==> config.mk <==
export PLATFORM = asap7
export DESIGN_NAME = toggle_debouncer
export DESIGN_NICKNAME = d
export VERILOG_FILES = /design/src/rtl/toggle_debouncer.sv
export SDC_FILE = /design/constraint.sdc
export NUM_CORES = 1
export LEC_CHECK = 0
export ABC_AREA = 1
export BUFFER_PORTS_ARGS = -buffer_cell BUFx2_ASAP7_75t_R
export CAP_MARGIN = 10
export CORE_MARGIN = 1.5
export CORE_UTILIZATION = 55
export CORNER = TC
export DETAILED_ROUTE_END_ITERATION = 12
export PLACE_DENSITY = 0.83
export RECOVER_POWER = 25
export SETUP_SLACK_MARGIN = 5.0
export SLEW_MARGIN = 20
export SYNTH_ARGS = -nofsm -noshare
export SYNTH_HDL_FRONTEND = slang
export SYNTH_SLANG_ARGS = --single-unit
==> constraint.sdc <==
# times in ps, capacitances in fF
create_clock -name clk -period 490 [get_ports clk]
set_clock_uncertainty 15 [all_clocks]
set_input_delay 49 -clock clk [delete_from_list [all_inputs] [get_ports clk]]
set_output_delay 49 -clock clk [all_outputs]
set_load 10 [all_outputs]
==> src/rtl/toggle_debouncer.sv <==
// Push-button debouncer: two-flop synchronizer, then a four-state qualification
// FSM that emits one registered toggle strobe per accepted press.
module toggle_debouncer #(
  parameter int STABLE_CYCLES = 4,
  parameter int CNT_W         = 16
) (
  input  logic clk,
  input  logic reset,
  input  logic btn_in,
  input  logic enable,
  output logic T,
  output logic level,
  output logic busy
);

  typedef enum logic [1:0] {
    IDLE      = 2'd0,
    CHK_PRESS = 2'd1,
    HELD      = 2'd2,
    CHK_REL   = 2'd3
  } state_t;

  localparam logic [CNT_W-1:0] CNT_MAX = CNT_W'(STABLE_CYCLES);
  localparam logic [CNT_W-1:0] CNT_ONE = CNT_W'(1);

  state_t           state_reg, state_next;
  logic [CNT_W-1:0] cnt_reg, cnt_next;
  logic             s1_reg, btn_s_reg;
  logic             t_reg, t_next;
  logic             level_reg, level_next;

  always_ff @(posedge clk) begin
    if (reset) begin
      state_reg <= IDLE;
      cnt_reg   <= '0;
      s1_reg    <= 1'b0;
      btn_s_reg <= 1'b0;
      t_reg     <= 1'b0;
      level_reg <= 1'b0;
    end else begin
      state_reg <= state_next;
      cnt_reg   <= cnt_next;
      s1_reg    <= btn_in;
      btn_s_reg <= s1_reg;
      t_reg     <= t_next;
      level_reg <= level_next;
    end
  end

  // The strobe defaults low, so it can only ever last one cycle.
  always_comb begin
    state_next = state_reg;
    cnt_next   = cnt_reg;
    t_next     = 1'b0;
    level_next = level_reg;
    case (state_reg)
      IDLE: begin
        if (btn_s_reg) begin
          state_next = CHK_PRESS;
          cnt_next   = CNT_ONE;
        end
      end
      CHK_PRESS: begin
        if (!btn_s_reg) begin
          state_next = IDLE;
          cnt_next   = '0;
        end else if (cnt_reg == CNT_MAX) begin
          state_next = HELD;
          level_next = 1'b1;
          t_next     = enable;
          cnt_next   = '0;
        end else begin
          cnt_next = cnt_reg + CNT_ONE;
        end
      end
      HELD: begin
        if (!btn_s_reg) begin
          state_next = CHK_REL;
          cnt_next   = CNT_ONE;
        end
      end
      CHK_REL: begin
        if (btn_s_reg) begin
          state_next = HELD;
          cnt_next   = '0;
        end else if (cnt_reg == CNT_MAX) begin
          state_next = IDLE;
          level_next = 1'b0;
          cnt_next   = '0;
        end else begin
          cnt_next = cnt_reg + CNT_ONE;
        end
      end
      default: begin
        state_next = IDLE;
        cnt_next   = '0;
        level_next = 1'b0;
      end
    endcase
  end

  assign T     = t_reg;
  assign level = level_reg;
  assign busy  = (state_reg == CHK_PRESS) || (state_reg == CHK_REL);

endmodule

# Yosys cells after proc, flatten, opt, wreduce, memory -nomap -nowiden
# Cells that the tools add are included.
classes:
  n_addsub: 1
  n_eq_ne: 12
  n_mux: 18
  bitwise: 3
  reduce_logical: 7
ops:
  columns: ["op", "count"]
  rows:
  - ["$mux W16", 5]
  - ["$pmux W16 S4", 1]
  - ["$add A16 B1 Y16 const B", 1]
  - ["$eq A16 B3 Y1 const B", 1]
  - ["$mux W2", 6]
  - ["$ne A2 B2 Y1 const B", 6]
  - ["$pmux W2 S4", 1]
  - ["$ne A3 B3 Y1 const B", 2]
  - ["$reduce_and A5 Y1", 1]
  - ["$eq A2 B2 Y1 const B", 2]
  - ["$mux W1", 4]
  - ["$reduce_and A4 Y1", 1]
  - ["$reduce_or A4 Y1", 1]
  - ["$not A1 Y1", 3]
  - ["$eq A2 B1 Y1 const B", 1]
  - ["$logic_not A2 Y1", 1]
  - ["$pmux W1 S2", 1]
  - ["$reduce_and A2 Y1", 1]
  - ["$reduce_bool A2 Y1", 1]
  - ["$logic_or A1 B1 Y1", 1]
totals:
  reg_bits: 22
  output_inout_bits: 3

# Depth between registers and ports, before layout
# Gate-level depths: netlist of the first run.
logic_depth:
  word_depth: 4
  depth_mapped: 9
  depth_no_buf: 8

# Least setup slack after synthesis of the first run
# No wires, ideal clock.
synth_path:
  path_type: "reg-to-reg"
  start: "register cnt_reg[0]"
  end: "register cnt_reg[1]"
  arrival_time_ps: 212.3
  required_time_ps: 453.5
  path_slack_ps: 241.2
  path_stages_with_launch: 8
  path_buffers: 1
  period_less_slack_ps: 248.8
  path_cell_list: "DFFHQNx1 > NAND2x2 > NOR2x1 > NAND2x1 > OAI21x1 > BUFx6f > OR3x1 > AOI21x1"
synth_between:
  elab_chain_len: 4
synth_lines:
  columns: ["element", "line_no", "text"]
  rows:
  - ["from (decl)", "27", "logic [CNT_W-1:0] cnt_reg, cnt_next;"]
  - ["from (signal assigned)", "42", "cnt_reg <= cnt_next;"]
  - ["$add A16 B1 Y16 / $eq A16 B3 Y1 (equally long branches)", null, null]
  - ["$mux W16 *", "67, 86", null]
  - ["$mux W16, on equally long branches", "83, 64", null]
  - ["$pmux W16 S4 *", "56", "case (state_reg)"]
# Mark *: on every way between the ends. The rest lies on a longest branch, timed or not.
# A chain may end at the register's enable or synchronous reset.

# Worst setup path after layout of the first run
layout_path:
  start: "register state_reg[0]"
  end: "output port busy"
layout_between:
  elab_chain_len: 2
layout_lines:
  columns: ["element", "line_no", "text"]
  rows:
  - ["from (decl)", "26", "state_t state_reg, state_next;"]
  - ["from (signal assigned)", "41", "state_reg <= state_next;"]
  - ["$eq A2 B1 Y1 / $eq A2 B2 Y1 (equally long branches)", "104", "assign busy = (state_reg == CHK_PRESS) || (state_reg == CHK_REL);"]
  - ["$logic_or A1 B1 Y1 *", "104", null]
  - ["to (decl)", "13", "output logic busy"]
# Marks and branches as above.

==> impl_metrics.py, run 1 <==
metrics = {
    "timing": {
        "post-route-period-util_pct": 62.7,
        "hold_ws_ps": 11.5,
        "setup_violations": 0,
        "final.setup.tns_ps": 0,
        "rsz0062_at_grt": "false",
        "finalHoldViolations": 0,
        "fmax_mhz": 3250,
        "worstMarginPinSlew_ps": 117,
        "slew_headroom_pct": 63.4,
        "period_needed_ps": 307,
        "fin_ws_ps": 183,
        "drv_slew": 0,
    },
    "drt": {
        "final_antenna_net_count": 0,
        "wirelength_um": 348,
        "first_pass_iters": 3,
        "viasPerCell": 6.16,
        "drt_iter0_markers": 17,
        "wl_per_cell_um": 1.51,
        "vias": 1423,
        "route.detailed.drc": 0,
    },
    "synthesis": {
        "synth_area_per_cell_sq_um": 0.115,
        "async_reset_ff_share_pct": 0,
        "syn-cell-area_sq_um": 20.8,
        "synth.most_common_cell": "NAND2x1",
        "synthCells": 180,
        "synth_fp_nets": 184,
        "yosysSeqAreaShare_pct": 30.9,
        "yosysWarnings": 1,
        "synthTopCellsByCount": "NAND2x1, INVx1, DFFHQNx1, NOR2x1, AND3x1",
        "ys_types": 23,
        "yosysTopAreaCell": "DFFHQNx1",
        "yosys_most_used_dff": "DFFHQNx1",
        "ys_seq_elements": 22,
        "synth_top_cell_area_share_pct": 30.9,
        "synth_area_leaders": "DFFHQNx1, NAND2x1, NOR2x1",
    },
    "worst_setup_path": {
        "slowest_delay_ps": 85,
        "crit_path_end": "busy",
        "crit_fanout": 9,
        "worstSetupStartpoint": "state_reg[0]$_SDFFE_PP0P_",
        "required_ps": 426,
        "r2r_start": "cnt_reg[0]$_SDFFE_PP0P_",
        "cp.arrival_ps": 243,
        "reg2reg_slack_ps": 200,
        "start_kind": "flip-flop",
        "r2r_end": "cnt_reg[4]$_SDFFE_PP0P_",
        "endpoint_kind": "output pin",
        "critPathKind": "reg -> out",
        "ff2ff_path_depth": 7,
        "crit_chain": "INVx1 -> BUFx2",
        "worst_path_max_delay_cell": "DFFHQNx1",
    },
    "finish": {
        "largest_reg_flops": 16,
        "multi_input_area_sq_um": 12.8,
        "seq_area_sq_um": 6.42,
        "fin_nets": 193,
        "diodes": 0,
        "area_growth_pct": 8.28,
        "post-route-cell-area_sq_um": 22.5,
        "drive_gt1_share_pct": 20.3,
        "post-route-util_pct": 62.1,
        "fill_cells": 200,
    },
    "grt": {
        "gr-usage-m2_pct": 11.9,
        "busiest_layer": "M2",
        "grtUsagem3_pct": 10.9,
        "grtUsageTotal_pct": 5.33,
        "grt_max_degree": 13,
        "globalRoutem4Util_pct": 1.43,
        "grt_pass1_vias": 1387,
        "gr-total-overflow": 0,
        "grt_pass1_wl_um": 599,
    },
    "cts": {
        "clock_sinks": 22,
        "cts_buffers": 3,
        "cts-root-buf": "BUFx2",
        "clkTransAtPathRegs_ps": 36,
        "post_cts_resized": 0,
        "cts_max_level": 1,
        "clockBufferDepth": 2,
        "cts_tree": "done",
        "worstSkewPairLatency_ps": 48,
    },
    "power_and_ir_drop": {
        "power.density_nw_per_um2": 3600,
        "leakagePower_nw": 20.0,
        "vdd_drop_max_uv": 1180,
    },
    "run": {
        "maxCapViolCount": 0,
    },
    "die": {
        "initial_utilization_pct": 57.3,
        "die_x_um": 9.15,
        "io_pins": 7,
        "core_sq_um": 36.2,
        "rows": 22,
        "dieArea_sq_um": 83.6,
        "die_h_um": 9.15,
    },
    "placed_design": {
        "place.gp.congestion": 0.481,
        "port_buffers": 6,
        "dp_hpwl_um": 278,
        "dpl-instance-area_sq_um": 22.1,
        "pre_cts_slack_ps": 202,
    },
    "hold_path": {
        "hold_path.class": "in -> reg",
    },
    "run_status": {
        "status": "finished clean",
    },
}
per-layer routing:
layer / share of wire [%] / wire [um] / vias up
M4: 9.5 / 33 / 6
M6: 0 / 0 / 0
M3: 51 / 177 / 76
M1: - / - / 588
M5: 1.4 / 5 / 0
M2: 38 / 131 / 753
M7: 0 / 0 / -
per-stage QoR:
stage,std cells,total power [mW]
after CTS,230,0.0812
after global placement,226,0.0612
after detailed placement,226,0.0613
after global routing,231,0.0832
final,231,0.0811
after floorplan,180,0.0605
how the worst min path moves through the flow:
stage / start / endpoint / cells after the start
2_1_floorplan: s1_reg$_SDFF_PP0_ / btn_s_reg$_SDFF_PP0_ / 1
3_3_place_gp: s1_reg$_SDFF_PP0_ / btn_s_reg$_SDFF_PP0_ / 1
3_5_place_dp: s1_reg$_SDFF_PP0_ / btn_s_reg$_SDFF_PP0_ / 1
4_1_cts: btn_in / s1_reg$_SDFF_PP0_ / 2
5_1_grt: enable / T$_SDFF_PP0_ / 3
6_report: reset / cnt_reg[15]$_SDFFE_PP0P_ / 2
layout by cell type, fill, tap and decap left out, types with 2 or more instances in the layout:
cell | netlist | layout
NAND2x1 | 30 | 30
INVx1 | 23 | 23
DFFHQNx1 | 22 | 22
NOR2x1 | 22 | 22
AND3x1 | 13 | 13
AOI21x1 | 12 | 12
OA21x2 | 11 | 11
BUFx2 | 3 | 11
OR3x1 | 7 | 7
AND2x2 | 6 | 6
OAI21x1 | 6 | 6
AO21x1 | 5 | 5
NOR2x2 | 3 | 3
NAND2x2 | 3 | 3
NAND3x1 | 3 | 3
AND4x1 | 3 | 3
INVx2 | 2 | 2
power breakdown:
group / internal, mW / total, mW / switching (mW) / leakage, nW
logic: 0.00185 / 0.00545 / 0.00359 / 15.0
clock network: 0.00642 / 0.0219 / 0.0155 / 0.205
registers: 0.0531 / 0.0537 / 0.000667 / 4.83
cell type report:
cell class	count	share of cell area (%)
Inverter	26	5.31
Timing Repair Buffer	8	2.59
Tap cell	44	5.70
Multi-Input combinational cell	128	56.9
Sequential cell	22	28.5
Clock buffer	3	0.972
timing repair:
| action | 4_1_cts | 5_1_grt |
|---|---|---|
| hold buffers | 1 | 1 |
| endpoints found under the hold margin | 1 | 1 |
| setup buffers | 0 | 0 |
worst max-delay path: cells and delay by family, from the launching register on:
| kind | cells | cell delay, ps |
|---|---|---|
| DFF | 1 | 85 |
| buffers and inverters | 2 | 109 |
logic make-up after synthesis:
group,synth area share [%]
simple gates,42.3
compound gates,18.5
buf+inv,7.51
flops,30.9
xor+xnor,0.842
Power figures use the tool's default switching activity.
==> inputs of run 2 (changes only) <==
PLACE_DENSITY = 0.85   (was 0.83)
clock period = 260 ps   (was 490 ps; I/O delays follow)
==> run 2 against run 1 <==
Cell count rose by 13%. Utilization rose by 8.3 points. Via count rose by 11%. Final area rose by 13%. Combinational power rose to 2.5 times the previous value. First-iteration DRC count fell by 29%. Critical path type is now reg -> reg. Critical endpoint is now cnt_reg[0]$_SDFFE_PP0P_. Largest power group unchanged.
==> impl_metrics.py, run 2 (synthesized netlist as in run 1, its figures left out) <==
metrics = {
    "cts": {
        "clock_sinks": 22,
        "clockBufferDepth": 2,
        "clkTransAtPathRegs_ps": 41,
        "cts_buffers": 3,
        "cts_tree": "done",
        "cts-root-buf": "BUFx2",
        "worstSkewPairLatency_ps": 50,
        "cts_max_level": 1,
    },
    "drt": {
        "drt_iter0_markers": 12,
        "viasPerCell": 6.08,
        "first_pass_iters": 2,
        "route.detailed.drc": 0,
        "vias": 1586,
        "wl_per_cell_um": 1.53,
        "wirelength_um": 399,
        "final_antenna_net_count": 0,
    },
    "worst_setup_path": {
        "r2r_end": "cnt_reg[0]$_SDFFE_PP0P_",
        "crit_fanout": 4,
        "slowest_delay_ps": 77,
        "endpoint_kind": "flip-flop",
        "cp.arrival_ps": 279,
        "worst_path_max_delay_cell": "DFFHQNx1",
        "r2r_start": "cnt_reg[1]$_SDFFE_PP0P_",
        "start_kind": "flip-flop",
        "critPathKind": "reg -> reg",
        "worst-path-stages": 7,
        "ff2ff_path_depth": 7,
        "crit_chain": "NAND2x2 -> NOR2x1 -> NAND2x1 -> BUFx3 -> NOR2x1 -> NAND2x1 -> AND3x1",
        "required_ps": 287,
        "worstSetupStartpoint": "cnt_reg[1]$_SDFFE_PP0P_",
        "reg2reg_slack_ps": 8,
        "crit_path_end": "cnt_reg[0]$_SDFFE_PP0P_",
        "cp_top_family": "simple AND/OR/NAND/NOR gates",
        "critPathBufInv": 1,
    },
    "power_and_ir_drop": {
        "p_int_mw": 0.125,
        "vdd_drop_max_uv": 2070,
        "swShare_pct": 24.8,
        "combPwrFrac_pct": 8.3,
        "power.density_nw_per_um2": 6520,
        "leakagePower_nw": 26.0,
        "power.switching_mw": 0.0413,
        "pwr-share-seq_pct": 60.8,
        "clkPwrFrac_pct": 30.9,
    },
    "timing": {
        "final.setup.tns_ps": 0,
        "period_needed_ps": 252,
        "rsz0062_at_grt": "true",
        "post-route-period-util_pct": 97.0,
        "drv_slew": 0,
        "slew_headroom_pct": 65.2,
        "setup_violations": 0,
        "fmax_mhz": 3960,
        "finalHoldViolations": 0,
        "worstMarginPinSlew_ps": 111,
    },
    "die": {
        "core_sq_um": 36.2,
        "rows": 22,
        "die_h_um": 9.15,
        "dieArea_sq_um": 83.6,
        "initial_utilization_pct": 57.3,
        "io_pins": 7,
        "die_x_um": 9.15,
    },
    "placed_design": {
        "place.gp.congestion": 0.483,
        "dp_hpwl_um": 286,
        "port_buffers": 6,
        "dp_cells": 243,
    },
    "finish": {
        "diodes": 0,
        "fin_nets": 222,
        "largest_reg_flops": 16,
        "drive_gt1_share_pct": 33.6,
        "final_cell_mix": "NAND2x1, BUFx3, INVx1, DFFHQNx1, NOR2x1",
        "layout_commonest_cell": "NAND2x1",
        "area_growth_pct": 22.7,
        "final_cells": 261,
    },
    "grt": {
        "grt_max_degree": 13,
        "grtUsageTotal_pct": 6.20,
        "busiest_layer": "M2",
        "globalRoutem4Util_pct": 1.57,
        "grt_pass1_vias": 1583,
        "grt_pass1_wl_um": 695,
        "gr-usage-m2_pct": 13.4,
        "grtUsagem3_pct": 13.2,
        "gr-total-overflow": 0,
    },
    "run": {
        "maxCapViolCount": 0,
    },
    "run_status": {
        "status": "finished clean",
    },
    "hold_path": {
        "hold_path.class": "in -> reg",
    },
}
## run 2: cell types whose count changed in the layout (fill, tap and decap cells not counted), sizes merged
cell	before	now
BUF	11	41
## run 2: final cells by class
type | count | area (sq um)
inverters | 26 | 1.21
multi-input cells | 128 | 13.0
clock buffers | 4 | 0.335
flip-flops and latches | 22 | 6.43
well taps | 44 | 1.28
fillers | 178 | 10.7
repair buffers | 37 | 3.19
## run 2: worst min path at each step
stage                start           end  slack (ps)  cells past startpoint
floorplan           enable  T$_SDFF_PP0_          14                      1
global placement    enable  T$_SDFF_PP0_          32                      2
detailed placement  enable  T$_SDFF_PP0_          32                      2
CTS                 enable  T$_SDFF_PP0_           5                      4
global route        enable  T$_SDFF_PP0_           3                      4
finish              enable  T$_SDFF_PP0_           4                      4
## run 2: worst min-delay path: stages
cell and delay (ps):
BUFx2 15, BUFx2 17, BUFx2 17, AND3x1 15
## run 2: stage by stage
| stage | worst slack (ps) | hold WS, ps | instance area (sq um) | utilization, % | total power [mW] |
|---|---|---|---|---|---|
| after floorplan | 11.2 | 14.2 | 20.8 | - | 0.114 |
| after global placement | 7.16 | 31.5 | 23.6 | 65.2 | 0.117 |
| after detailed placement | 1.95 | 32.0 | 23.6 | 65.2 | 0.117 |
| after CTS | 5.81 | 4.63 | 25.1 | 69.1 | 0.166 |
| after global routing | -1.66 | 3.39 | 25.5 | 70.4 | 0.170 |
| final | 7.74 | 4.08 | 25.5 | 70.4 | 0.166 |
## run 2: metal layers
layer / up-vias / share of wire, % / wire, um
M7: - / 0 / 0
M6: 0 / 0 / 0
M5: 0 / 2.0 / 8
M4: 8 / 9.0 / 36
M3: 90 / 53 / 211
M2: 841 / 36 / 142
M1: 647 / - / -
## run 2: repair_timing
action                                  in CTS  in global routing
hold endpoints to repair                     8                  0
resized for setup                            2                  4
endpoints found under the setup margin      10                 12
setup buffers                                7                  2
hold buffers                                 5                  0
pin swaps                                    4                 10
## run 2: power by group through the flow
stage	registers, mW	clock network [mW]	logic, mW
3_3_place_gp	0.105	0	0.0112
4_1_cts	0.101	0.0512	0.0136
2_1_floorplan	0.105	0	0.00860
5_1_grt	0.101	0.0546	0.0144
6_report	0.101	0.0514	0.0138
3_5_place_dp	0.106	0	0.0113
==> inputs of run 3 (changes only) <==
PLACE_DENSITY = 0.83   (was 0.85)
clock period = 255 ps   (was 260 ps; I/O delays follow)
==> run 3 against run 2 <==
Critical path depth unchanged. Worst hold slack better by 1.9 ps. Setup slack got worse by 4.7 ps. First-iteration DRC count is 25% higher. Flip-flop and latch count did not move. Critical path type unchanged. Largest power group unchanged.
==> impl_metrics.py, run 3 (synthesized netlist as in run 1, its figures left out) <==
metrics = {
    "placed_design": {
        "port_buffers": 6,
        "dp_hpwl_um": 294,
        "dpl-instance-area_sq_um": 24.1,
        "place.gp.congestion": 0.478,
    },
    "die": {
        "die_x_um": 9.15,
        "io_pins": 7,
        "initial_utilization_pct": 57.3,
        "dieArea_sq_um": 83.6,
        "rows": 22,
        "core_sq_um": 36.2,
        "die_h_um": 9.15,
    },
    "timing": {
        "fmax_mhz": 3970,
        "period_needed_ps": 252,
        "worstMarginPinSlew_ps": 114,
        "rsz0062_at_grt": "true",
        "slew_headroom_pct": 64.4,
        "drv_slew": 0,
        "post-route-period-util_pct": 98.8,
        "setup_violations": 0,
        "final.setup.tns_ps": 0,
        "finalHoldViolations": 0,
    },
    "drt": {
        "wl_per_cell_um": 1.47,
        "wl_m3_um": 217,
        "drt_iter0_markers": 15,
        "route.detailed.drc": 0,
        "viasPerCell": 5.96,
        "m2Wirelength_um": 142,
        "final_antenna_net_count": 0,
        "wirelength_um": 390,
        "vias": 1580,
        "wl_m4_um": 26,
        "first_pass_iters": 2,
    },
    "finish": {
        "post-route-util_pct": 71.6,
        "fin_nets": 226,
        "largest_reg_flops": 16,
        "fill_cells": 172,
        "post-route-cell-area_sq_um": 26.0,
        "multi_input_area_sq_um": 13.2,
        "diodes": 0,
        "seq_area_sq_um": 6.42,
        "area_growth_pct": 24.9,
        "final_cell_mix": "NAND2x1, BUFx3, DFFHQNx1, INVx1, NOR2x1",
        "drive_gt1_share_pct": 35.3,
    },
    "run_status": {
        "status": "finished clean",
    },
    "cts": {
        "cts-root-buf": "BUFx2",
        "clockBufferDepth": 2,
        "worstSkewPairLatency_ps": 48,
        "clock_sinks": 22,
        "clkTransAtPathRegs_ps": 39,
        "cts_tree": "done",
        "cts_max_level": 1,
        "cts_buffers": 3,
    },
    "worst_setup_path": {
        "cp.arrival_ps": 271,
        "critPathKind": "reg -> reg",
        "required_ps": 274,
        "slowest_delay_ps": 63,
        "start_kind": "flip-flop",
        "worst_path_max_delay_cell": "DFFHQNx1",
        "cp_common_cell": "NAND2x1",
        "crit_fanout": 3,
        "critPathBufInv": 1,
        "cp_top_family": "simple AND/OR/NAND/NOR gates",
        "endpoint_kind": "flip-flop",
        "crit_chain": "NAND2x1 -> NOR2x1 -> NAND2x1 -> OAI21x1 -> BUFx3 -> OR3x1 -> AOI21x1",
    },
    "power_and_ir_drop": {
        "swShare_pct": 24.4,
        "power.density_nw_per_um2": 6480,
        "clkPwrFrac_pct": 30.6,
        "combPwrFrac_pct": 8.2,
        "leakagePower_nw": 27.0,
        "vdd_drop_max_uv": 1970,
        "pwr-share-seq_pct": 61.2,
        "power.switching_mw": 0.0410,
        "p_int_mw": 0.127,
    },
    "grt": {
        "grt_max_degree": 13,
        "grtUsageTotal_pct": 5.94,
        "grt_pass1_vias": 1588,
        "gr-total-overflow": 0,
        "grt_pass1_wl_um": 678,
    },
    "run": {
        "maxCapViolCount": 0,
    },
    "hold_path": {
        "hold_path.class": "in -> reg",
    },
}
[run 3: cell types whose count changed in the layout (fill, tap and decap cells not counted), sizes merged]
cell / change
BUF: +4
[run 3: tightest hold or removal path, delay by kind of cell]
family,cells,cell delay [ps]
buf+inv,3,49
simple gates,1,15
[run 3: per-layer routing]
metal / share of wire (%) / up-vias / GRT usage, %
M4: 6.7 / 4 / 1.05
M6: 0 / 0 / 0
M7: 0 / - / 0
M5: 0.77 / 0 / 1.13
M2: 36 / 856 / 12.7
M1: - / 655 / -
M3: 56 / 65 / 13.4
[run 3: worst paths after layout]
path                                 from                 endpoint  slack (ps)  cells past startpoint
hold reg to reg         s1_reg$_SDFF_PP0_     btn_s_reg$_SDFF_PP0_          33                      1
setup / recovery  cnt_reg[4]$_SDFFE_PP0P_  cnt_reg[1]$_SDFFE_PP0P_           3                      7
hold / removal                     enable             T$_SDFF_PP0_           6                      4
setup reg to reg  cnt_reg[4]$_SDFFE_PP0P_  cnt_reg[1]$_SDFFE_PP0P_           3                      7
[run 3: cell type report]
cell class	instances	share of cell area, %
Inverter	26	4.66
Multi-Input combinational cell	128	50.7
Sequential cell	22	24.7
Clock buffer	4	1.29
Timing Repair Buffer	41	13.7
Tap cell	44	4.94
[run 3: stage by stage]
stage	total power [mW]	std cells	hold WS, ps	setup WS (ps)
5_1_grt	0.172	265	4.08	-7.11
4_1_cts	0.168	261	5.92	0.509
2_1_floorplan	0.116	180	13.7	6.15
6_report	0.168	265	6.03	3.05
3_3_place_gp	0.120	248	31.3	7.05
3_5_place_dp	0.120	248	31.7	1.90
[run 3: power groups by stage]
stage               registers (mW)  logic (mW)  clock network, mW
floorplan                    0.107     0.00876                  0
global placement             0.108      0.0120                  0
detailed placement           0.108      0.0121                  0
CTS                          0.103      0.0134             0.0518
global route                 0.103      0.0143             0.0544
finish                       0.103      0.0138             0.0514
[run 3: what timing repair did]
item                       4_1_cts  5_1_grt
setup buffers                    4        4
resized for setup                3        4
setup endpoints to repair       10       15
pin swaps                        6       15
hold endpoints to repair         7        0
hold buffers                     5        0
